The PDK used here is ASAP7 with modified .lib files: the timing, capacitance and power values were changed, while the .lef, .gds and wire RC files are unchanged. All results below are for the modified .lib, and differ from what the original PDK gives.

**config.mk**
```make
export PLATFORM = asap7
export DESIGN_NAME = fp_normalize_stage
export DESIGN_NICKNAME = d
export VERILOG_FILES = /design/src/rtl/fp_normalize_stage_pkg.sv /design/src/rtl/fp_normalize_stage_shl.sv /design/src/rtl/fp_normalize_stage.sv
export SDC_FILE = /design/constraint.sdc
export NUM_CORES = 1
export LEC_CHECK = 0
export ABC_AREA = 1
export BUFFER_PORTS_ARGS = -buffer_cell BUFx2_ASAP7_75t_R
export CAP_MARGIN = 20
export CORE_MARGIN = 1
export CORE_UTILIZATION = 60
export CORNER = WC
export CTS_BUF_LIST = BUFx8_ASAP7_75t_R
export DETAILED_ROUTE_END_ITERATION = 10
export GPL_TIMING_DRIVEN = 0
export PLACE_DENSITY = 0.84
export SLEW_MARGIN = 20
export SYNTH_ARGS = -nofsm -noshare
export SYNTH_HDL_FRONTEND = slang
export SYNTH_SLANG_ARGS = --single-unit
export TNS_END_PERCENT = 10
export WC_NLDM_LIB_FILES = /design/modified/asap7sc7p5t_AO_RVT_SS_nldm_211120.lib /design/modified/asap7sc7p5t_INVBUF_RVT_SS_nldm_220122.lib /design/modified/asap7sc7p5t_OA_RVT_SS_nldm_211120.lib /design/modified/asap7sc7p5t_SIMPLE_RVT_SS_nldm_211120.lib /design/modified/asap7sc7p5t_SEQ_RVT_SS_nldm_220123.lib
```
**constraint.sdc**
```tcl
# times in ps, capacitances in fF
create_clock -name clk -period 490 [get_ports clk]
set_clock_uncertainty 15 [all_clocks]
set_input_delay 73.5 -clock clk [delete_from_list [all_inputs] [get_ports clk]]
set_output_delay 73.5 -clock clk [all_outputs]
set_load 2 [all_outputs]
```
**src/rtl/fp_normalize_stage_pkg.sv**
```systemverilog
// Shared FPU single-precision constants, stage-1 payload and result classification.
package fp_normalize_stage_pkg;

  localparam int FP_EXP_W   = 8;
  localparam int FP_MANT_W  = 24;
  localparam int FP_SHAMT_W = 5;
  localparam int FP_FRAC_W  = FP_MANT_W - 1;
  localparam int FP_EADJ_W  = FP_EXP_W + 2;
  localparam logic [FP_EXP_W-1:0] FP_EXP_MAX = 8'hFF;

  typedef struct packed {
    logic                 sign;
    logic                 zero;
    logic [FP_EADJ_W-1:0] e;     // two's complement adjusted exponent
    logic [FP_MANT_W-1:0] m;
  } s1_t;

  typedef enum logic [1:0] {
    CLS_NORM = 2'd0,
    CLS_ZERO = 2'd1,
    CLS_UNF  = 2'd2,
    CLS_OVF  = 2'd3
  } cls_e;

  function automatic cls_e classify(input logic z, input logic [FP_EADJ_W-1:0] e);
    if (z)                                      return CLS_ZERO;
    else if ($signed(e) <= 0)                   return CLS_UNF;
    else if ($signed(e) >= int'(FP_EXP_MAX))    return CLS_OVF;
    else                                        return CLS_NORM;
  endfunction

endpackage

```
**src/rtl/fp_normalize_stage_shl.sv**
```systemverilog
// Logarithmic left barrel shifter: one 2:1 mux rank per shift-amount bit.
module mant_shl_barrel #(
  parameter int W  = 24,
  parameter int SW = 5
) (
  input  logic [W-1:0]  d_i,
  input  logic [SW-1:0] sh_i,
  output logic [W-1:0]  q_o
);

  logic [SW:0][W-1:0] stg;

  assign stg[0] = d_i;

  for (genvar k = 0; k < SW; k++) begin : g_stg
    localparam int SH = 2 ** k;
    assign stg[k+1] = sh_i[k] ? (stg[k] << SH) : stg[k];
  end

  assign q_o = stg[SW];

endmodule

```
**src/rtl/fp_normalize_stage.sv**
```systemverilog
// FPU add/sub normalize stage: shift/adjust (S1), classify/pack (S2), valid/ready pipelined.
module fp_normalize_stage
  import fp_normalize_stage_pkg::*;
#(
  parameter int EXP_W   = FP_EXP_W,
  parameter int MANT_W  = FP_MANT_W,
  parameter int SHAMT_W = FP_SHAMT_W
) (
  input  logic                 clk,
  input  logic                 reset,
  input  logic                 in_valid,
  output logic                 in_ready,
  input  logic                 sign_in,
  input  logic [EXP_W-1:0]     exp_in,
  input  logic                 cOut,
  input  logic [MANT_W-1:0]    Mcps,
  input  logic                 LRbar,
  input  logic [SHAMT_W-1:0]   numBits,
  output logic                 out_valid,
  input  logic                 out_ready,
  output logic [EXP_W+MANT_W:0] result,
  output logic                 overflow,
  output logic                 underflow,
  output logic                 zero
);

  localparam int EW = EXP_W + 2;

  logic                  s1_v_q, s2_v_q;
  logic                  s1_adv, s2_adv;
  s1_t                   s1_q, s1_d;
  logic [MANT_W-1:0]     shl_m;
  logic [EXP_W+MANT_W:0] res_q, res_d;
  logic                  ovf_q, ovf_d, unf_q, unf_d, zero_q, zero_d;
  cls_e                  cls;
  logic                  unused_msb;

  // Ready depends only on pipe occupancy and downstream ready, never on in_valid.
  assign s2_adv   = ~s2_v_q | out_ready;
  assign s1_adv   = ~s1_v_q | s2_adv;
  assign in_ready = s1_adv;

  mant_shl_barrel #(.W(MANT_W), .SW(SHAMT_W)) u_shl (
    .d_i  (Mcps),
    .sh_i (numBits),
    .q_o  (shl_m)
  );

  always_comb begin
    s1_d      = '0;
    s1_d.sign = sign_in;
    s1_d.zero = ~cOut & ~|Mcps;
    if (LRbar) begin
      s1_d.m = shl_m;
      s1_d.e = {2'b00, exp_in} - {{(EW-SHAMT_W){1'b0}}, numBits};
    end else begin
      // Right shift by one absorbs the carry; Mcps[0] is dropped (truncation).
      s1_d.m = {cOut, Mcps[MANT_W-1:1]};
      s1_d.e = {2'b00, exp_in} + {{(EW-1){1'b0}}, 1'b1};
    end
  end

  assign cls        = classify(s1_q.zero, s1_q.e);
  assign unused_msb = s1_q.m[MANT_W-1];

  always_comb begin
    res_d  = '0;
    ovf_d  = 1'b0;
    unf_d  = 1'b0;
    zero_d = 1'b0;
    unique case (cls)
      CLS_ZERO: zero_d = 1'b1;
      CLS_UNF: begin
        res_d = {s1_q.sign, {(EXP_W+MANT_W-1){1'b0}}};
        unf_d = 1'b1;
      end
      CLS_OVF: begin
        res_d = {s1_q.sign, FP_EXP_MAX, {(MANT_W-1){1'b0}}};
        ovf_d = 1'b1;
      end
      default: res_d = {s1_q.sign, s1_q.e[EXP_W-1:0], s1_q.m[MANT_W-2:0]};
    endcase
  end

  always_ff @(posedge clk) begin
    if (reset) begin
      s1_v_q <= 1'b0;
      s2_v_q <= 1'b0;
      s1_q   <= '0;
      res_q  <= '0;
      ovf_q  <= 1'b0;
      unf_q  <= 1'b0;
      zero_q <= 1'b0;
    end else begin
      if (s1_adv) begin
        s1_v_q <= in_valid;
        if (in_valid) s1_q <= s1_d;
      end
      if (s2_adv) begin
        s2_v_q <= s1_v_q;
        if (s1_v_q) begin
          res_q  <= res_d;
          ovf_q  <= ovf_d;
          unf_q  <= unf_d;
          zero_q <= zero_d;
        end
      end
    end
  end

  assign out_valid = s2_v_q;
  assign result    = res_q;
  assign overflow  = ovf_q;
  assign underflow = unf_q;
  assign zero      = zero_q;

endmodule

```
**asap7_excerpts/config.mk**
```make
# Some lines of asap7/config.mk
# The design's config.mk overrides what is set with ?=.
export DONT_USE_CELLS          = *x1p*_ASAP7* *xp*_ASAP7*
export DONT_USE_CELLS          += SDF* ICG*
export PLACE_DENSITY ?= 0.60
export MIN_ROUTING_LAYER       ?= M2
export MIN_CLK_ROUTING_LAYER   ?= M4
export MAX_ROUTING_LAYER       ?= M7
```
**asap7_excerpts/tech.lef**
```lef
# Some lines of asap7/lef/asap7_tech_1x_201209.lef
LAYER M2
  TYPE ROUTING ;
  DIRECTION HORIZONTAL ;
  WIDTH 0.018 ;
  PITCH 0.045 0.036 ;
END M2
LAYER M3
  TYPE ROUTING ;
  DIRECTION VERTICAL ;
  PITCH 0.036 ;
  WIDTH 0.018 ;
END M3
LAYER M4
  TYPE ROUTING ;
  DIRECTION HORIZONTAL ;
  PITCH 0.048 ;
  WIDTH 0.024 ;
END M4
LAYER M5
  TYPE ROUTING ;
  DIRECTION VERTICAL ;
  PITCH 0.048 ;
  WIDTH 0.024 ;
END M5
LAYER M6
  TYPE ROUTING ;
  DIRECTION HORIZONTAL ;
  PITCH 0.064 ;
  WIDTH 0.032 ;
END M6
LAYER M7
  TYPE ROUTING ;
  DIRECTION VERTICAL ;
  PITCH 0.064 ;
  WIDTH 0.032 ;
  TYPE ROUTING ;
  DIRECTION VERTICAL ;
END M7
# Some lines of asap7/lef/asap7sc7p5t_28_R_1x_220121a.lef
SITE asap7sc7p5t
  CLASS CORE ;
  SIZE 0.054 BY 0.270 ;
END asap7sc7p5t
```
**asap7_excerpts/setRC.tcl**
```tcl
# Some lines of asap7/setRC.tcl
# Resistance in kohm and capacitance in fF, per um of wire. Final timing uses extracted values instead.
set_layer_rc -layer M2 -resistance 4.62311E-02 -capacitance 1.84542E-01
set_layer_rc -layer M3 -resistance 3.63251E-02 -capacitance 1.53955E-01
set_layer_rc -layer M4 -resistance 2.03083E-02 -capacitance 1.89434E-01
set_layer_rc -layer M5 -resistance 1.93005E-02 -capacitance 1.71593E-01
set_layer_rc -layer M6 -resistance 1.18619E-02 -capacitance 1.76146E-01
set_layer_rc -layer M7 -resistance 1.25311E-02 -capacitance 1.47030E-01
set_wire_rc -signal -resistance 3.23151E-02 -capacitance 1.73323E-01
set_wire_rc -clock -resistance 5.13971E-02 -capacitance 1.44549E-01
```
**asap7_excerpts/modified/cells.lib**
```liberty
/* modified .lib (not the original values) */
/* An excerpt, not the whole library; the values are the modified ones that the flow read. It holds,
   for a selection of cell families, the type with the most instances after synthesis of the first
   run. Some cells of the worst setup path after layout of the first run are included. Some of that
   path's arcs have their delay table, with only the index points near the path's slews and loads.
   Where several tables fit an arc's edges, the slowest sets its delay; tables that set no delay on
   this path are left out. Further tables are examples, with their first few index points only. All
   files have the units and conditions of the first. Other cells, attributes and tables are omitted.
   */
/* /design/modified/asap7sc7p5t_AO_RVT_SS_nldm_211120.lib (modified) */
library (asap7sc7p5t_AO_RVT_SS_nldm_211120) {
  delay_model : table_lookup;
  capacitive_load_unit (1,ff);
  leakage_power_unit : "1pW";
  time_unit : "1ps";
  voltage_unit : "1V";
  nom_voltage : 0.63;
  lu_table_template (delay_template_7x7_x1) {
    variable_1 : input_net_transition;
    variable_2 : total_output_net_capacitance;
  }
  power_lut_template (power_template_7x7_x1) {
    variable_1 : input_transition_time;
    variable_2 : total_output_net_capacitance;
  }
  cell (AOI21x1_ASAP7_75t_R) {
    area : 0.11664;
    leakage_power () {
      value : 2912.12;
    }
    pin (Y) {
      direction : output;
      function : "(!A1 * !B) + (!A2 * !B)";
      timing () {
        related_pin : "A2";
        timing_sense : negative_unate;
        timing_type : combinational;
        cell_rise (delay_template_7x7_x1) {
          index_1 ("10, 20");
          index_2 ("0.36, 0.72, 1.44");
          values ( \
            "13.9075, 16.2542, 20.8773", \
            "16.424, 18.8221, 23.4439" \
          );
        }
      }
      internal_power () {
        related_pin : "B";
        when : "(!A1 * !A2)";
        rise_power (power_template_7x7_x1) {
          index_1 ("5, 10, 20");
          index_2 ("0.36, 0.72");
          values ( \
            "0.188613, 0.190922", \
            "0.185362, 0.186587", \
            "0.181611, 0.182817" \
          );
        }
      }
    }
    pin (A1) {
      direction : input;
      capacitance : 0.813265;
    }
    pin (A2) {
      direction : input;
      capacitance : 0.699428;
    }
    pin (B) {
      direction : input;
      capacitance : 0.842417;
    }
  }
}
/* /design/modified/asap7sc7p5t_INVBUF_RVT_SS_nldm_220122.lib (modified) */
library (asap7sc7p5t_INVBUF_RVT_SS_nldm_211120) {
  lu_table_template (delay_template_7x7_x1) {
    variable_1 : input_net_transition;
    variable_2 : total_output_net_capacitance;
  }
  cell (BUFx2_ASAP7_75t_R) {
    area : 0.0729;
    leakage_power () {
      value : 2074.49;
    }
    pin (Y) {
      direction : output;
      function : "A";
      timing () {
        related_pin : "A";
        timing_sense : positive_unate;
        timing_type : combinational;
        cell_fall (delay_template_7x7_x1) {
          index_1 ("5, 10");
          index_2 ("2.88, 5.76, 11.52");
          values ( \
            "32.984, 41.0416, 55.7926", \
            "34.6539, 42.7229, 57.4888" \
          );
        }
      }
    }
    pin (A) {
      direction : input;
      capacitance : 0.48624;
    }
  }
  cell (INVx1_ASAP7_75t_R) {
    area : 0.04374;
    leakage_power () {
      value : 643.514;
    }
    pin (Y) {
      direction : output;
      function : "!A";
      timing () {
        related_pin : "A";
        timing_sense : negative_unate;
        timing_type : combinational;
        cell_fall (delay_template_7x7_x1) {
          index_1 ("40, 80, 160");
          index_2 ("1.44, 2.88");
          values ( \
            "35.7709, 48.5248", \
            "49.0274, 66.9223", \
            "66.6821, 91.3404" \
          );
        }
      }
    }
    pin (A) {
      direction : input;
      capacitance : 0.532465;
    }
  }
}
/* /design/modified/asap7sc7p5t_OA_RVT_SS_nldm_211120.lib (modified) */
library (asap7sc7p5t_OA_RVT_SS_nldm_211120) {
  lu_table_template (delay_template_7x7_x1) {
    variable_1 : input_net_transition;
    variable_2 : total_output_net_capacitance;
  }
  cell (OAI21x1_ASAP7_75t_R) {
    area : 0.11664;
    leakage_power () {
      value : 1508.28;
    }
    pin (Y) {
      direction : output;
      function : "(!A1 * !A2) + (!B)";
      timing () {
        related_pin : "A2";
        timing_sense : negative_unate;
        timing_type : combinational;
        cell_fall (delay_template_7x7_x1) {
          index_1 ("10, 20, 40");
          index_2 ("1.44, 2.88, 5.76");
          values ( \
            "13.8464, 19.464, 30.6783", \
            "16.2425, 21.8336, 33.0732", \
            "20.2289, 26.5107, 37.8728" \
          );
        }
      }
    }
    pin (A1) {
      direction : input;
      capacitance : 0.915134;
    }
    pin (A2) {
      direction : input;
      capacitance : 0.778187;
    }
    pin (B) {
      direction : input;
      capacitance : 1.03913;
    }
  }
}
/* /design/modified/asap7sc7p5t_SIMPLE_RVT_SS_nldm_211120.lib (modified) */
library (asap7sc7p5t_SIMPLE_RVT_SS_nldm_211120) {
  lu_table_template (delay_template_7x7_x1) {
    variable_1 : input_net_transition;
    variable_2 : total_output_net_capacitance;
  }
  power_lut_template (power_template_7x7_x1) {
    variable_1 : input_transition_time;
    variable_2 : total_output_net_capacitance;
  }
  cell (AND2x2_ASAP7_75t_R) {
    area : 0.08748;
    leakage_power () {
      value : 2461.72;
    }
    pin (Y) {
      direction : output;
      function : "(A * B)";
      timing () {
        related_pin : "A";
        timing_sense : positive_unate;
        timing_type : combinational;
        cell_rise (delay_template_7x7_x1) {
          index_1 ("5, 10");
          index_2 ("1.44, 2.88");
          values ( \
            "39.6642, 47.6174", \
            "41.663, 49.6122" \
          );
        }
      }
    }
    pin (A) {
      direction : input;
      capacitance : 0.528045;
    }
    pin (B) {
      direction : input;
      capacitance : 0.578658;
    }
  }
  cell (FAx1_ASAP7_75t_R) {
    area : 0.20412;
    leakage_power () {
      value : 3046.51;
    }
    pin (CON) {
      direction : output;
      function : "(!A * !B) + (!A * !CI) + (!B * !CI)";
      timing () {
        related_pin : "CI";
        timing_sense : negative_unate;
        timing_type : combinational;
        when : "(!A * B)";
        cell_rise (delay_template_7x7_x1) {
          index_1 ("10, 20, 40, 80");
          index_2 ("0.72, 1.44, 2.88, 5.76");
          values ( \
            "40.7409, 53.9691, 79.7717, 131.127", \
            "44.4979, 57.7359, 83.668, 134.965", \
            "53.041, 66.0813, 92.2768, 143.384", \
            "68.1087, 83.5978, 109.514, 161.108" \
          );
        }
      }
    }
    pin (SN) {
      direction : output;
      function : "(A * B * !CI) + (A * !B * CI) + (!A * B * CI) + (!A * !B * !CI)";
    }
    pin (A) {
      direction : input;
      capacitance : 1.42921;
    }
    pin (B) {
      direction : input;
      capacitance : 1.5638;
    }
    pin (CI) {
      direction : input;
      capacitance : 1.18668;
    }
  }
  cell (NAND2x1_ASAP7_75t_R) {
    area : 0.08748;
    leakage_power () {
      value : 1448.26;
    }
    pin (Y) {
      direction : output;
      function : "(!A) + (!B)";
      timing () {
        related_pin : "A";
        timing_sense : negative_unate;
        timing_type : combinational;
        cell_rise (delay_template_7x7_x1) {
          index_1 ("5, 10");
          index_2 ("0.72, 1.44");
          values ( \
            "20.5308, 27.0409", \
            "22.786, 29.3519" \
          );
        }
      }
    }
    pin (A) {
      direction : input;
      capacitance : 1.13763;
    }
    pin (B) {
      direction : input;
      capacitance : 1.13707;
    }
  }
  cell (NOR2x1_ASAP7_75t_R) {
    area : 0.08748;
    leakage_power () {
      value : 1149.65;
    }
    pin (Y) {
      direction : output;
      function : "(!A * !B)";
      internal_power () {
        related_pin : "B";
        rise_power (power_template_7x7_x1) {
          index_1 ("5, 10");
          index_2 ("0.72, 1.44, 2.88");
          values ( \
            "0.128925, 0.130802, 0.131832", \
            "0.125469, 0.127719, 0.129602" \
          );
        }
      }
    }
    pin (A) {
      direction : input;
      capacitance : 0.864989;
    }
    pin (B) {
      direction : input;
      capacitance : 0.879202;
    }
  }
  cell (NOR2x2_ASAP7_75t_R) {
    area : 0.1458;
    pin (Y) {
      direction : output;
      function : "(!A * !B)";
      timing () {
        related_pin : "B";
        timing_sense : negative_unate;
        timing_type : combinational;
        cell_fall (delay_template_7x7_x1) {
          index_1 ("40, 80");
          index_2 ("1.44, 2.88");
          values ( \
            "16.8188, 21.0523", \
            "22.7336, 28.6439" \
          );
        }
      }
    }
    pin (A) {
      direction : input;
      capacitance : 1.66532;
    }
    pin (B) {
      direction : input;
      capacitance : 1.77304;
    }
  }
  cell (OR2x2_ASAP7_75t_R) {
    area : 0.08748;
    pin (Y) {
      direction : output;
      function : "(A) + (B)";
      timing () {
        related_pin : "B";
        timing_sense : positive_unate;
        timing_type : combinational;
        cell_fall (delay_template_7x7_x1) {
          index_1 ("10, 20, 40, 80");
          index_2 ("1.44, 2.88");
          values ( \
            "34.8925, 39.9579", \
            "37.6311, 42.7083", \
            "43.6851, 48.7222", \
            "53.2835, 58.546" \
          );
        }
      }
    }
    pin (A) {
      direction : input;
      capacitance : 0.548719;
    }
    pin (B) {
      direction : input;
      capacitance : 0.564712;
    }
  }
  cell (OR3x1_ASAP7_75t_R) {
    area : 0.08748;
    leakage_power () {
      value : 1730.51;
    }
    pin (Y) {
      direction : output;
      function : "(A) + (B) + (C)";
    }
    pin (A) {
      direction : input;
      capacitance : 0.637048;
    }
    pin (B) {
      direction : input;
      capacitance : 0.592647;
    }
    pin (C) {
      direction : input;
      capacitance : 0.593252;
    }
  }
  cell (TIELOx1_ASAP7_75t_R) {
    area : 0.04374;
    leakage_power () {
      value : 2.07358;
    }
    pin (L) {
      direction : output;
      function : "0";
    }
  }
  cell (XOR2x2_ASAP7_75t_R) {
    area : 0.16038;
    leakage_power () {
      value : 3225.7;
    }
    pin (Y) {
      direction : output;
      function : "(A * !B) + (!A * B)";
      timing () {
        related_pin : "A";
        timing_sense : positive_unate;
        timing_type : combinational;
        when : "!B";
        cell_rise (delay_template_7x7_x1) {
          index_1 ("5, 10");
          index_2 ("1.44, 2.88, 5.76");
          values ( \
            "48.9189, 57.9607, 73.5399", \
            "51.0759, 60.0985, 75.6666" \
          );
        }
      }
    }
    pin (A) {
      direction : input;
      capacitance : 0.8642;
    }
    pin (B) {
      direction : input;
      capacitance : 0.919179;
    }
  }
}
/* /design/modified/asap7sc7p5t_SEQ_RVT_SS_nldm_220123.lib (modified) */
library (asap7sc7p5t_SEQ_RVT_SS_nldm_220123) {
  lu_table_template (delay_template_7x7) {
    variable_1 : input_net_transition;
    variable_2 : total_output_net_capacitance;
  }
  power_lut_template (passive_power_template_7x1) {
    variable_1 : input_transition_time;
  }
  cell (DFFHQNx1_ASAP7_75t_R) {
    area : 0.2916;
    leakage_power () {
      value : 3211.2;
    }
    pin (QN) {
      direction : output;
      function : "IQN";
      timing () {
        related_pin : "CLK";
        timing_sense : non_unate;
        timing_type : rising_edge;
        cell_rise (delay_template_7x7) {
          index_1 ("5, 10, 20");
          index_2 ("0.72, 1.44, 2.88");
          values ( \
            "55.8037, 61.9931, 72.1279", \
            "57.2674, 63.4526, 73.5921", \
            "60.2484, 66.4296, 76.5653" \
          );
        }
      }
    }
    pin (CLK) {
      direction : input;
      capacitance : 0.540432;
      internal_power () {
        when : "(!D * !QN)";
        fall_power (passive_power_template_7x1) {
          index_1 ("5, 10, 20");
          values ( \
            "0.23919, 0.238075, 0.235904" \
          );
        }
      }
    }
    pin (D) {
      direction : input;
      capacitance : 0.634918;
    }
    ff (IQN,IQNN) {
      clocked_on : "CLK";
      next_state : "!D";
    }
  }
}
```
The following results are with the modified .lib, not the original.
# Word-level counts from Yosys, hierarchy flattened

Index checks and enable logic that the tools add are counted.

Register bits after elaboration: 73
Latch bits: 0
RAM bits: 0
Bits in read-only memories: 0
Input port bits: 44
Output and inout port bits: 38
Word-level logic and storage cells: 40
Memories: 0

Add/subtract/negate cells: 2
Multipliers: 0
Div/mod/pow operators: 0
$lt $le $gt $ge: 2
Equality and inequality tests: 3
Shifts and indexed selects: 0
Multiplexer cells: 13
Bitwise gates (word level): 6
Reduce and logical (&&, ||, !) cells: 4

Operators with widths:

| cell                                                               | number |
|---|---|
| two-way mux 24 bit                                                 | 5 |
| one-hot mux 32 bit (3 select lines)                                | 1 |
| two-way mux 34 bit                                                 | 1 |
| OR reduction 24 bit                                                | 1 |
| greater-or-equal comparator 10 x 9 -> 1 bit, second input constant | 1 |
| less-or-equal comparator 10 x 1 -> 1 bit, second input constant    | 1 |
| adder 8 x 1 -> 9 bit, second input constant                        | 1 |
| subtractor 8 x 5 -> 9 bit                                          | 1 |
| two-way mux 2 bit                                                  | 3 |
| == test 2 bit, second input constant                               | 2 |
| AND reduction 2 bit                                                | 2 |
| two-way mux 1 bit                                                  | 3 |
| NOT 1 bit                                                          | 3 |
| == test 2 x 1 -> 1 bit, second input constant                      | 1 |
| OR 1 bit                                                           | 2 |
| AND 1 bit                                                          | 1 |
| logical NOT 1 bit                                                  | 1 |

# Logic depth before layout (Yosys ltp)

Gate-level depths: netlist of the first run.

Depth in word-level cells: 6
Mapped depth: 10
Gate-level depth less buffers: 10

# By module

A second synthesis of the first run with hierarchy kept.

Cell total of the unflattened synthesis: 785
Area, all modules: 88.632 um^2

By module, submodules not included:

| module             | instances | cells an instance | area each (um^2) | seq. area each (um^2) |
|---|---|---|---|---|
| fp_normalize_stage | 1         | 497               | 58.932           | 20.995 |
| mant_shl_barrel    | 1         | 288               | 29.699           | 0.000 |

# Worst setup path after synthesis of the first run

No wires, ideal clock.

Kind: input -> register
Start point: input port numBits[0]
End point: register s1_q[28] in the netlist's numbering
Library setup time: 24.3 ps
Data arrival time: 369.9 ps
Data required time: 450.7 ps
Slack: 80.8 ps
Stages: 9
Path buffers: 0
Cells stage by stage: INVx6 > NOR2x2 > FAx1 > INVx1 > NOR3x1 > OAI21x1 > OR2x2 > AO21x1 > AOI21x1

Cells in the longest elaborated chain, start to end: 2

Ends and longest elaborated chain:

| item                      | RTL line                 | RTL |
|---|---|---|
| start: declaration        | fp_normalize_stage.sv:18 | `input logic [SHAMT_W-1:0] numBits,` |
| subtractor 8 x 5 -> 9 bit | fp_normalize_stage.sv:55 | `s1_d.e = {2'b00, exp_in} - {{(EW-SHAMT_W){1'b0}}, numBits};` |
| two-way mux 34 bit        | fp_normalize_stage.sv:53 | `if (LRbar) begin` |
| end signal: assignment    | fp_normalize_stage.sv:89 | `s1_q <= '0;` |
| end signal: assignment    | fp_normalize_stage.sv:97 | `if (in_valid) s1_q <= s1_d;` |
| end: declaration          | fp_normalize_stage.sv:31 | `s1_t s1_q, s1_d;` |

Every way passes these cells.
A chain may end at the register's enable or synchronous reset.

# Worst setup path after layout of the first run

Ends and elaborated chain as after synthesis.

# Cells and area after synthesis of the first run, for the excerpt's cell types

Instances and area:

| cell                          | number | total area (um^2) |
|---|---|---|
| NOR2x1                        | 135    | 11.810 |
| INVx1                         | 113    | 4.943 |
| AOI21x1                       | 88     | 10.264 |
| DFFHQNx1                      | 72     | 20.995 |
| OAI21x1                       | 67     | 7.815 |
| BUFx2                         | 26     | 1.895 |
| NAND2x1                       | 20     | 1.750 |
| OR3x1                         | 9      | 0.787 |
| AND2x2                        | 8      | 0.700 |
| NOR2x2                        | 6      | 0.875 |
| OR2x2                         | 3      | 0.262 |
| FAx1                          | 1      | 0.204 |
| XOR2x2                        | 1      | 0.160 |
| TIELOx1                       | 1      | 0.044 |
| types not in the excerpt (23) | 192    | 21.228 |
| all cells                     | 742    | 83.733 |

# Worst setup path after layout of the first run, arc by arc

Loads are pin plus wire capacitance. Wire resistance can move a delay away from a plain table lookup.

Kind: input -> register
Arrival at the input port: 73.5 ps

Arcs:

| cell    | pins    | transitions | wire delay to the input (ps) | input transition (ps) | load capacitance (fF) | arc delay (ps) | output arrival (ps) |
|---|---|---|---|---|---|---|---|
| BUFx2   | A->Y    | fall->fall  | 0.0                          | 0.1                   | 5.40                  | 38.2           | 111.7 |
| INVx6   | A->Y    | fall->rise  | 0.4                          | 36.0                  | 12.40                 | 44.1           | 156.2 |
| NOR2x2  | B->Y    | rise->fall  | 0.4                          | 58.8                  | 2.39                  | 22.8           | 179.5 |
| FAx1    | CI->CON | fall->rise  | 0.1                          | 22.2                  | 1.50                  | 59.8           | 239.4 |
| INVx1   | A->Y    | rise->fall  | 0.1                          | 104.1                 | 2.52                  | 69.2           | 308.6 |
| NOR3x1  | C->Y    | fall->rise  | 0.2                          | 76.6                  | 1.56                  | 29.1           | 337.9 |
| OAI21x1 | A2->Y   | rise->fall  | 0.1                          | 33.0                  | 2.82                  | 24.5           | 362.5 |
| OR2x2   | B->Y    | fall->fall  | 0.2                          | 39.6                  | 0.49                  | 40.2           | 403.0 |
| AO21x1  | A2->Y   | fall->fall  | 0.0                          | 12.7                  | 1.05                  | 32.6           | 435.6 |
| AOI21x1 | A2->Y   | fall->rise  | 0.1                          | 19.1                  | 0.69                  | 18.4           | 454.1 |

Data arrival time: 454.2 ps
Data required time: 533.9 ps
Slack: 79.7 ps

The following results are with the modified .lib, not the original.
==> impl_metrics.tcl, run 1 <==
set metrics [dict create \
    status "finished clean" \
    critPathKind "primary input to flop" \
    grt_max_degree 12 \
    ant_nets 0 \
    avgSynthCellArea_sq_um 0.113 \
    leakagePower_nw 1160 \
    path_cells "BUFx2, INVx6, NOR2x2, FAx1, INVx1, NOR3x1, OAI21x1, OR2x2, AO21x1, AOI21x1" \
    nFillCells 772 \
    synthCells 742 \
    finalSetupTns_ps 0 \
    fin_util_pct 68.8 \
    place_area_sq_um 92.0 \
    maxSlewViolCount 0 \
    final_cell_mix "NOR2x1 (135), INVx1 (114), BUFx2 (105)" \
    synth_area_leaders "DFFHQNx1 (25%), NOR2x1 (14%), AOI21x1 (12%)" \
    cts_buffers 9 \
    synth-async-reset-ratio_pct 0 \
    ir_worst_vdd_mv 1.48 \
    grt_pass1_wl_microns 2910 \
    first_pass_iters 4 \
    power_density_nw_per_um2 3150 \
    via_per_inst 6.98 \
    m4WireLength_microns 193 \
    place_hpwl_microns 1510 \
    io_pins 82 \
    htree_num_levels 3 \
    hold_violations 0 \
    power_w 0.000296 \
    crit_required_ps 534 \
    fp.dieH_microns 13.8 \
    ys_ff_latch 72 \
    die_w_microns 13.8 \
    cts.sinks 72 \
    crit_path_end_kind "flop" \
    fin_area_sq_um 94.0 \
    m3WireLength_microns 901 \
    clockRootBuffer "BUFx8" \
    drc_errors 0 \
    period_needed_ps 410 \
    relSlewSlack_pct 63.4 \
    path_max_fanout 10 \
    placementRows 43 \
    synth-seq-area-share_pct 25.1 \
    drt_iter0_markers 112 \
    worstPathArrival_ps 454 \
    layout.cells.most_common "NOR2x1" \
    die_area_sq_um 191 \
    cp-start-kind "primary input" \
    grt_pass1_vias 6059 \
    cp_slowest_stage_delay_ps 69 \
    m2Wirelength_microns 649 \
    grt_usage_pct 11.8 \
    ys.flop_type "DFFHQNx1" \
    gp_congestion 0.587 \
    start_util_pct 61.3 \
    cts_setup_buffers 0 \
    setup_viol 0 \
    io_buffers 79 \
    yosysUniqueCellTypes 37 \
    path_delay_family "buffers and inverters" \
    finalCritPeriodShare_pct 83.7 \
    worstMarginPinSlew_ps 117 \
    yosysTopAreaCellShare_pct 25.1 \
    grt_setup_unrepaired "no" \
    hold_buffers 0 \
    wl_microns 1800 \
    syn_nets 787 \
    syn2layout_area_growth_pct 12.3 \
    vias 6440 \
    clock_latency_ps 77 \
    hold_path.class "primary input to flop" \
    antenna_cells 0 \
    wl_per_cell_microns 1.95 \
    coreArea_sq_um 137 \
    cp_num_buf_inv 3 \
    yosysWarnings 1 \
    clk_path_buf_depth 2 \
    fmax_mhz 2440 \
    cts_tree "done" \
    synth_top_area_cell "DFFHQNx1" \
    drv_cap 0 \
    overflow 0 \
    drive_gt1_share_pct 25.7 \
    fin_nets 877 \
    netlist_area_sq_um 83.7 \
    cts_resized 0 \
    clk_pin_slew_ps 24 \
    cp_slowest_cell "INVx1" \
]
[where the power goes]
part	total, W	switching [W]	internal [W]
Clock	0.000102	0.0000528	0.0000488
Combinational	0.000110	0.0000682	0.0000413
Sequential	0.0000843	0.00000536	0.0000788
[sequential cells by signal (all words and copies together) (netlist names)]
| signal | count |
|---|---|
| out_valid | 1 |
| overflow | 1 |
| result | 32 |
| s1_q | 35 |
| s1_v_q | 1 |
| underflow | 1 |
| zero | 1 |
[worst reg2reg max path, delay by kind of cell, from the launching register on]
| kind | cells | stage delay (ps) |
|---|---|---|
| flops | 1 | 69 |
| compound gates | 3 | 120 |
| buf+inv | 3 | 175 |
[cell families (layout without fill, tap and decap cells)]
| logic type | after synthesis | count (layout) | share of synthesized area, % |
|---|---|---|---|
| AO/OA/AOI/OAI | 287 | 287 | 37.8 |
| XOR/XNOR | 1 | 1 | 0.192 |
| adder cells (fa/ha/maj) | 1 | 1 | 0.244 |
| buffers and inverters | 171 | 266 | 12.8 |
| flip-flops | 72 | 72 | 25.1 |
| other | 1 | 1 | 0.0522 |
| AND/OR/NAND/NOR | 209 | 209 | 23.8 |
[path summary, 6_finish.rpt]
kind	startpoint	endpoint	slack, ps	cells past startpoint
setup reg to reg	s1_v_q$_SDFFE_PP0P_	s1_q[5]$_SDFFE_PP0P_	96	6
hold / removal	exp_in[6]	s1_q[30]$_SDFFE_PP0P_	16	3
setup / recovery	numBits[0]	s1_q[28]$_SDFFE_PP0P_	80	10
hold reg to reg	result[13]$_SDFFE_PP0P_	result[13]$_SDFFE_PP0P_	70	2
[cell type report]
cell class	instances	area (sq um)	area share (%)
tap	86	2.51	2.67
multi-input combinational	498	52.0	55.3
clock buffer	9	1.57	1.67
inverter	127	6.07	6.45
sequential	72	21.0	22.3
clock inverter	7	0.437	0.465
buffer	44	4.67	4.96
timing repair buffer	79	5.76	6.13
tie	1	0.0437	0.0465
[cells in the mapped netlist (all sizes together) (11+ instances only)]
| library cell | number |
|---|---|
| AO21 | 73 |
| AOI21 | 88 |
| AOI22 | 11 |
| BUF | 44 |
| DFFHQN | 72 |
| INV | 127 |
| NAND2 | 21 |
| NOR2 | 141 |
| NOR3 | 13 |
| OA21 | 40 |
| OAI21 | 67 |
[layer usage]
metal	global-route usage, %	up-vias	part of all wire [%]
M7	0	-	0
M6	0	0	0
M3	24.3	394	50
M4	2.93	58	11
M1	-	2587	-
M2	26.6	3401	36
M5	3.16	0	2.9
[per-stage QoR]
step                      setup WS [ps]  hold slack (ps)  std cells
after global routing               69.6             14.1        923
after global placement             2.43             69.9        907
after detailed placement          -1.45             69.9        907
after floorplan                    80.8             63.1        742
after CTS                          82.6             14.2        923
final                              79.7             15.9        923
No activity file was read; power rests on OpenSTA's default activity.
==> run 2: changes to the inputs <==
--- a/config.mk
+++ b/config.mk
@@ -5,16 +5,16 @@
 export SDC_FILE = /design/constraint.sdc
 export NUM_CORES = 1
 export LEC_CHECK = 0
-export ABC_AREA = 1
+export ABC_AREA = 0
 export BUFFER_PORTS_ARGS = -buffer_cell BUFx2_ASAP7_75t_R
 export CAP_MARGIN = 20
 export CORE_MARGIN = 1
-export CORE_UTILIZATION = 60
+export CORE_UTILIZATION = 54
 export CORNER = WC
 export CTS_BUF_LIST = BUFx8_ASAP7_75t_R
 export DETAILED_ROUTE_END_ITERATION = 10
 export GPL_TIMING_DRIVEN = 0
-export PLACE_DENSITY = 0.84
+export PLACE_DENSITY = 0.8
 export SLEW_MARGIN = 20
 export SYNTH_ARGS = -nofsm -noshare
 export SYNTH_HDL_FRONTEND = slang
==> constraint.sdc (replaced) <==
# times in ps, capacitances in fF
create_clock -name clk -period 370 [get_ports clk]
set_clock_uncertainty 15 [all_clocks]
set_input_delay 55.5 -clock clk [delete_from_list [all_inputs] [get_ports clk]]
set_output_delay 55.5 -clock clk [all_outputs]
set_load 2 [all_outputs]
The following results are with the modified .lib, not the original.
==> run 2 against run 1 <==
Against the previous run: largest cell class unchanged; largest power group is now the clock network; critical endpoint is now s1_q[30]$_SDFFE_PP0P_; total power rose by 28%; clock power increased by 39%; via count shrank 3.3%; routed wire length down 3.5%; core utilization fell by 4.1 points; first-iteration DRC count up 81%; synthesized cell count down 13%; sequential power grew 30%; highest routed layer unchanged; the flow now finishes with violations (setup timing); design area is 6.5% lower.
==> impl_metrics.tcl, run 2 <==
set metrics [dict create \
    dp_cells 808 \
    path_max_fanout 2 \
    critPathCapture "s1_q[30]$_SDFFE_PP0P_" \
    fin_area_sq_um 87.9 \
    avgSynthCellArea_sq_um 0.116 \
    cp_slowest_cell "MAJx2" \
    grt_usage_pct 11.0 \
    synth-seq-area-share_pct 28.0 \
    place_hpwl_microns 1410 \
    crit_cells 9 \
    grt_pass1_wl_microns 2730 \
    fmax_mhz 2360 \
    wl_per_cell_microns 2.08 \
    ys_ff_latch 72 \
    die_w_microns 13.8 \
    synth_area_leaders "DFFHQNx1 (28%), OA21x2 (6.7%), NAND2x1 (6.6%)" \
    critPathKind "primary input to flop" \
    final_cells 836 \
    drive_gt1_share_pct 40.0 \
    finalWorstSetupSlack_ps -53.7 \
    finalCritPeriodShare_pct 115 \
    io_buffers 75 \
    status "complete, but fails checks" \
    hold_buffers 0 \
    path_delay_family "adder cells" \
    via_per_inst 7.45 \
    grt_max_degree 19 \
    power_density_nw_per_um2 4300 \
    start_util_pct 55.1 \
    die_area_sq_um 190 \
    first_pass_iters 4 \
    final_cell_mix "BUFx2 (110), INVx1 (75), DFFHQNx1 (72)" \
    netlist_area_sq_um 75.0 \
    ant_nets 0 \
    cp_num_buf_inv 2 \
    hold_violations 0 \
    regMostFlops "s1_q" \
    path_cells "BUFx12f, INVx5, AND2x4, FAx1, MAJx2, MAJx2, MAJx2, OA211x2, AO221x1" \
    yosysUniqueCellTypes 42 \
    cts_buffers 9 \
    routed.top_layer "M5" \
    ir_worst_vdd_mv 2.24 \
    m2Wirelength_microns 642 \
    cts_tree "done" \
    leakagePower_nw 1190 \
    cts.sinks 72 \
    synth_common_cells "INVx1 (78), DFFHQNx1 (72), NAND2x1 (57), OR3x1 (57), BUFx2 (52)" \
    rrSetupSlack_ps -53 \
    drc_errors 0 \
    crit_required_ps 427 \
    crit_start "exp_in[0]" \
    m4WireLength_microns 201 \
    yosysTopAreaCellShare_pct 28.0 \
    worstMarginPinSlew_ps 130 \
    crit_path_end_kind "flop" \
    m3WireLength_microns 843 \
    syn2layout_area_growth_pct 17.2 \
    synth.most_common_cell "INVx1" \
    overflow 0 \
    vias 6225 \
    placementRows 43 \
    clk_path_buf_depth 2 \
    coreArea_sq_um 136 \
    worstPathArrival_ps 481 \
    synth-async-reset-ratio_pct 0 \
    crit_top_cell "MAJx2" \
    worstReg2RegEnd "result[15]$_SDFFE_PP0P_" \
    grt_pass1_vias 5730 \
    wl_microns 1740 \
    relSlewSlack_pct 59.5 \
    rr_startpoint "s1_q[28]$_SDFFE_PP0P_" \
    drt_iter0_markers 203 \
    io_pins 82 \
    hold_path_depth 3 \
    maxSlewViolCount 0 \
    power_w 0.000379 \
    synth_top_area_cell "DFFHQNx1" \
    r2r_cells 8 \
    violations "setup timing" \
    cp_slowest_stage_delay_ps 77 \
    htree_num_levels 3 \
    grt_setup_unrepaired "yes" \
    fp.dieH_microns 13.8 \
    hold_path.class "primary input to flop" \
    drv_cap 0 \
    largest_reg_flops 35 \
    finalSetupTns_ps -1702 \
    clock_latency_ps 80 \
    layout.cells.most_common "BUFx2" \
    place_area_sq_um 83.8 \
    syn_nets 692 \
    yosysWarnings 1 \
    clk_pin_slew_ps 25 \
    fin_nets 790 \
    clockRootBuffer "BUFx8" \
    synthCells 647 \
    cp-start-kind "primary input" \
    setup_viol 61 \
    ys.flop_type "DFFHQNx1" \
    period_needed_ps 424 \
    gp_congestion 0.638 \
    antenna_cells 0 \
]
## run 2: cell count changes in the layout (fill, tap and decap cells not counted), sizes merged, moves of 12 or more
cell   change
BUF       +24
NOR2     -117
NOR3      -12
AO221     +13
OA211     +39
AOI21     -56
INV       -44
AO21      -28
OR3       +48
NAND2     +37
OAI21     -63
## run 2: metal layers
layer  global-route usage (%)  up-vias
M1                          -     2459
M2                       24.8     3252
M3                       22.5      459
M4                       3.33       55
M5                       2.75        0
M6                          0        0
M7                          0        -
## run 2: cell families (layout without fill, tap and decap cells)
kind of cell	Yosys count	after routing	share of synthesized area [%]
compound gates	220	220	34.2
xor+xnor	6	6	1.30
fa+ha+maj	5	5	0.972
buf+inv	143	246	11.2
flops	72	72	28.0
other cells	1	1	0.0583
simple gates	200	200	24.3
## run 2: final cells by class
cell class | instances | area (sq um)
Buffer | 57 | 5.57
Tie cell | 1 | 0.0437
Inverter | 83 | 3.85
Tap cell | 86 | 2.51
Timing Repair Buffer | 90 | 7.06
Fill cell | 699 | 48.1
Multi-Input combinational cell | 431 | 45.8
Clock buffer | 9 | 1.57
Clock inverter | 7 | 0.554
Sequential cell | 72 | 21.0
## run 2: how the worst min path moves through the flow
stage	from	slack (ps)	to
2_1_floorplan	s1_q[8]$_SDFFE_PP0P_	54	s1_q[8]$_SDFFE_PP0P_
3_3_place_gp	s1_q[0]$_SDFFE_PP0P_	56	s1_q[0]$_SDFFE_PP0P_
3_5_place_dp	s1_q[9]$_SDFFE_PP0P_	56	s1_q[9]$_SDFFE_PP0P_
4_1_cts	Mcps[23]	15	s1_q[22]$_SDFFE_PP0P_
5_1_grt	Mcps[23]	16	s1_q[22]$_SDFFE_PP0P_
6_report	Mcps[23]	17	s1_q[22]$_SDFFE_PP0P_
## run 2: stage by stage
step / util (%) / hold WS, ps / worst slack, ps
3_3_place_gp: 61.6 / 56.4 / -243
3_5_place_dp: 61.6 / 56.2 / -247
5_1_grt: 64.6 / 15.9 / -61.5
2_1_floorplan: - / 53.5 / -202
6_report: 64.6 / 16.9 / -53.7
4_1_cts: 64.3 / 15.0 / -51.6
## run 2: worst reg2reg max path: stages (launching register included)
cell	delay [ps]
DFFHQNx1	77
BUFx3	38
OR4x1	51
OR5x1	81
NAND2x1	31
OR3x2	39
BUFx6f	37
OR3x1	30
AOI21x1	15
## run 2: timing repair
| item | in CTS | in global routing |
|---|---|---|
| setup buffers | 15 | 0 |
| pin swaps | 28 | 6 |
| gates resized for setup | 22 | 17 |
| endpoints found under the setup margin | 68 | 66 |
## run 2: where the power goes
| part | total, W | switching, W | internal [W] |
|---|---|---|---|
| combinational | 0.000127 | 0.0000707 | 0.0000558 |
| sequential | 0.000110 | 0.00000609 | 0.000103 |
| clock | 0.000142 | 0.0000749 | 0.0000666 |
| total | 0.000379 | 0.000152 | 0.000226 |
==> run 3: changes to the inputs <==
--- a/config.mk
+++ b/config.mk
@@ -6,18 +6,21 @@
 export NUM_CORES = 1
 export LEC_CHECK = 0
 export ABC_AREA = 0
+export ABC_CLOCK_PERIOD_IN_PS = 370
 export BUFFER_PORTS_ARGS = -buffer_cell BUFx2_ASAP7_75t_R
 export CAP_MARGIN = 20
 export CORE_MARGIN = 1
-export CORE_UTILIZATION = 54
+export CORE_UTILIZATION = 55
 export CORNER = WC
 export CTS_BUF_LIST = BUFx8_ASAP7_75t_R
 export DETAILED_ROUTE_END_ITERATION = 10
 export GPL_TIMING_DRIVEN = 0
-export PLACE_DENSITY = 0.8
+export PLACE_DENSITY = 0.81
 export SLEW_MARGIN = 20
 export SYNTH_ARGS = -nofsm -noshare
 export SYNTH_HDL_FRONTEND = slang
+export SYNTH_HIERARCHICAL = 1
+export SYNTH_MINIMUM_KEEP_SIZE = 0
 export SYNTH_SLANG_ARGS = --single-unit
 export TNS_END_PERCENT = 10
 export WC_NLDM_LIB_FILES = /design/modified/asap7sc7p5t_AO_RVT_SS_nldm_211120.lib /design/modified/asap7sc7p5t_INVBUF_RVT_SS_nldm_220122.lib /design/modified/asap7sc7p5t_OA_RVT_SS_nldm_211120.lib /design/modified/asap7sc7p5t_SIMPLE_RVT_SS_nldm_211120.lib /design/modified/asap7sc7p5t_SEQ_RVT_SS_nldm_220123.lib
The following results are with the modified .lib, not the original.
==> run 3 against run 2 <==
Against the previous run: synthesized cell count up 3.1%; core utilization up 2.7 points; design area up 10%; flip-flop and latch count unchanged; combinational power up 16%; register-to-register slack worse by 17 ps; worst hold slack better by 0.98 ps; first-iteration DRC count down 20%; the flow still finishes with violations (setup timing); highest routed layer unchanged.
==> impl_metrics.tcl, run 3 <==
set metrics [dict create \
    finalCritPeriodShare_pct 122 \
    hold_path_depth 3 \
    period_needed_ps 450 \
    coreArea_sq_um 144 \
    clock_latency_ps 77 \
    placementRows 44 \
    io_pins 82 \
    drt_iter0_markers 163 \
    crit_path_end_kind "flop" \
    clockRootBuffer "BUFx8" \
    finalWorstSetupSlack_ps -79.7 \
    cellInternalPower_w 0.000238 \
    fin_util_pct 67.3 \
    path_max_fanout 10 \
    m4WireLength_microns 176 \
    cts_tree "done" \
    drive_gt1_share_pct 49.5 \
    die_w_microns 14.1 \
    clk_path_buf_depth 2 \
    p_comb_share_pct 37.4 \
    grt_setup_unrepaired "yes" \
    clk_pin_slew_ps 25 \
    drv_cap 0 \
    leakagePower_nw 1440 \
    vias 6319 \
    worstPathArrival_ps 495 \
    synthCells 667 \
    fmax_mhz 2220 \
    dp_slack_ps -193 \
    crit_required_ps 415 \
    antenna_cells 0 \
    maxSlewViolCount 0 \
    cts_buffers 9 \
    grt_usage_pct 11.2 \
    grt_pass1_vias 6039 \
    final_cell_mix "BUFx2 (109), DFFHQNx1 (72), INVx1 (62)" \
    layout.cells.most_common "BUFx2" \
    finalSetupTns_ps -2990 \
    overflow 0 \
    place_hpwl_microns 1400 \
    yosysWarnings 33 \
    p_seq_share_pct 28.4 \
    fin_nets 813 \
    die_area_sq_um 200 \
    cp-start-kind "primary input" \
    violations "setup timing" \
    start_util_pct 56.4 \
    hold_ws_ps 17.9 \
    status "complete, but fails checks" \
    regMostFlops "s1_q" \
    relSlewSlack_pct 67.4 \
    fin_area_sq_um 96.7 \
    critPathKind "primary input to flop" \
    drc_errors 0 \
    m3WireLength_microns 915 \
    p_sw_w 0.000154 \
    fp.dieH_microns 14.1 \
    cts.sinks 72 \
    worstMarginPinSlew_ps 104 \
    r2r_cells 7 \
    syn2layout_area_growth_pct 19.3 \
    hold_path.class "primary input to flop" \
    p_sw_share_pct 39.2 \
    netlist_area_sq_um 81.1 \
    via_per_inst 7.34 \
    wl_per_cell_microns 2.11 \
    place_area_sq_um 90.4 \
    power_density_nw_per_um2 4070 \
    largest_reg_flops 35 \
    syn_nets 712 \
    ir_worst_vdd_mv 1.90 \
    clockPowerShare_pct 34.2 \
    htree_num_levels 3 \
    m2Wirelength_microns 664 \
    gp_congestion 0.597 \
    ant_nets 0 \
    wl_microns 1820 \
    grt_pass1_wl_microns 2880 \
    grt_max_degree 12 \
    setup_viol 55 \
    avgSynthCellArea_sq_um 0.122 \
    hold_violations 0 \
    io_buffers 77 \
    first_pass_iters 4 \
]
[run 3: final timing paths]
| kind | startpoint | endpoint | slack [ps] |
|---|---|---|---|
| hold / removal | exp_in[7] | s1_q[33]$_SDFFE_PP0P_ | 18 |
| hold reg to reg | s1_q[33]$_SDFFE_PP0P_ | s1_q[33]$_SDFFE_PP0P_ | 66 |
| setup reg to reg | s1_q[24]$_SDFFE_PP0P_ | result[3]$_SDFFE_PP0P_ | -70 |
| setup / recovery | numBits[0] | s1_q[22]$_SDFFE_PP0P_ | -80 |
[run 3: area by class of cell]
| cell class | count | area [sq um] |
|---|---|---|
| multi-input cells | 438 | 49.9 |
| flip-flops and latches | 72 | 21.0 |
| fillers | 747 | 47.0 |
| plain buffers | 73 | 8.38 |
| well taps | 88 | 2.57 |
| clock buffers | 9 | 1.57 |
| tie cells | 1 | 0.0437 |
| repair buffers | 105 | 9.30 |
| clock inverters | 7 | 0.437 |
| inverters | 68 | 3.53 |
[run 3: worst max-delay path, stage by stage]
cell and delay (ps):
BUFx12f 23, BUFx12f 29, BUFx3 30, AND2x4 47, BUFx6f 35, OA21x2 27, AOI211x1 41, AO221x1 59
BUFx3 26, AND2x2 37, AO21x1 24, OA211x2 33, BUFx2 26
[run 3: timing repair]
action,4_1_cts,5_1_grt
setup endpoints to repair,67,60
cloned,5,0
endpoints found under the hold margin,0,0
gates resized for setup,76,6
hold buffers,0,0
pin swaps,36,8
setup buffers,22,1
[run 3: power by group through the flow]
stage	Sequential, W	Combinational (W)	Clock [W]
global route	0.000113	0.000153	0.000141
floorplan	0.000114	0.000107	0
global placement	0.000115	0.000132	0
detailed placement	0.000115	0.000134	0
finish	0.000112	0.000147	0.000135
CTS	0.000112	0.000145	0.000135
[run 3: metal layers]
layer / part of all wire, % / global-route usage (%)
M7: 0 / 0
M6: 0 / 0
M5: 3.2 / 2.96
M4: 9.7 / 2.38
M3: 50 / 23.9
M2: 37 / 24.9
[run 3: per-stage QoR]
stage	std cells	power, W
6_report	861	0.000394
5_1_grt	861	0.000407
4_1_cts	862	0.000392
3_5_place_dp	832	0.000249
3_3_place_gp	832	0.000247
2_1_floorplan	667	0.000220
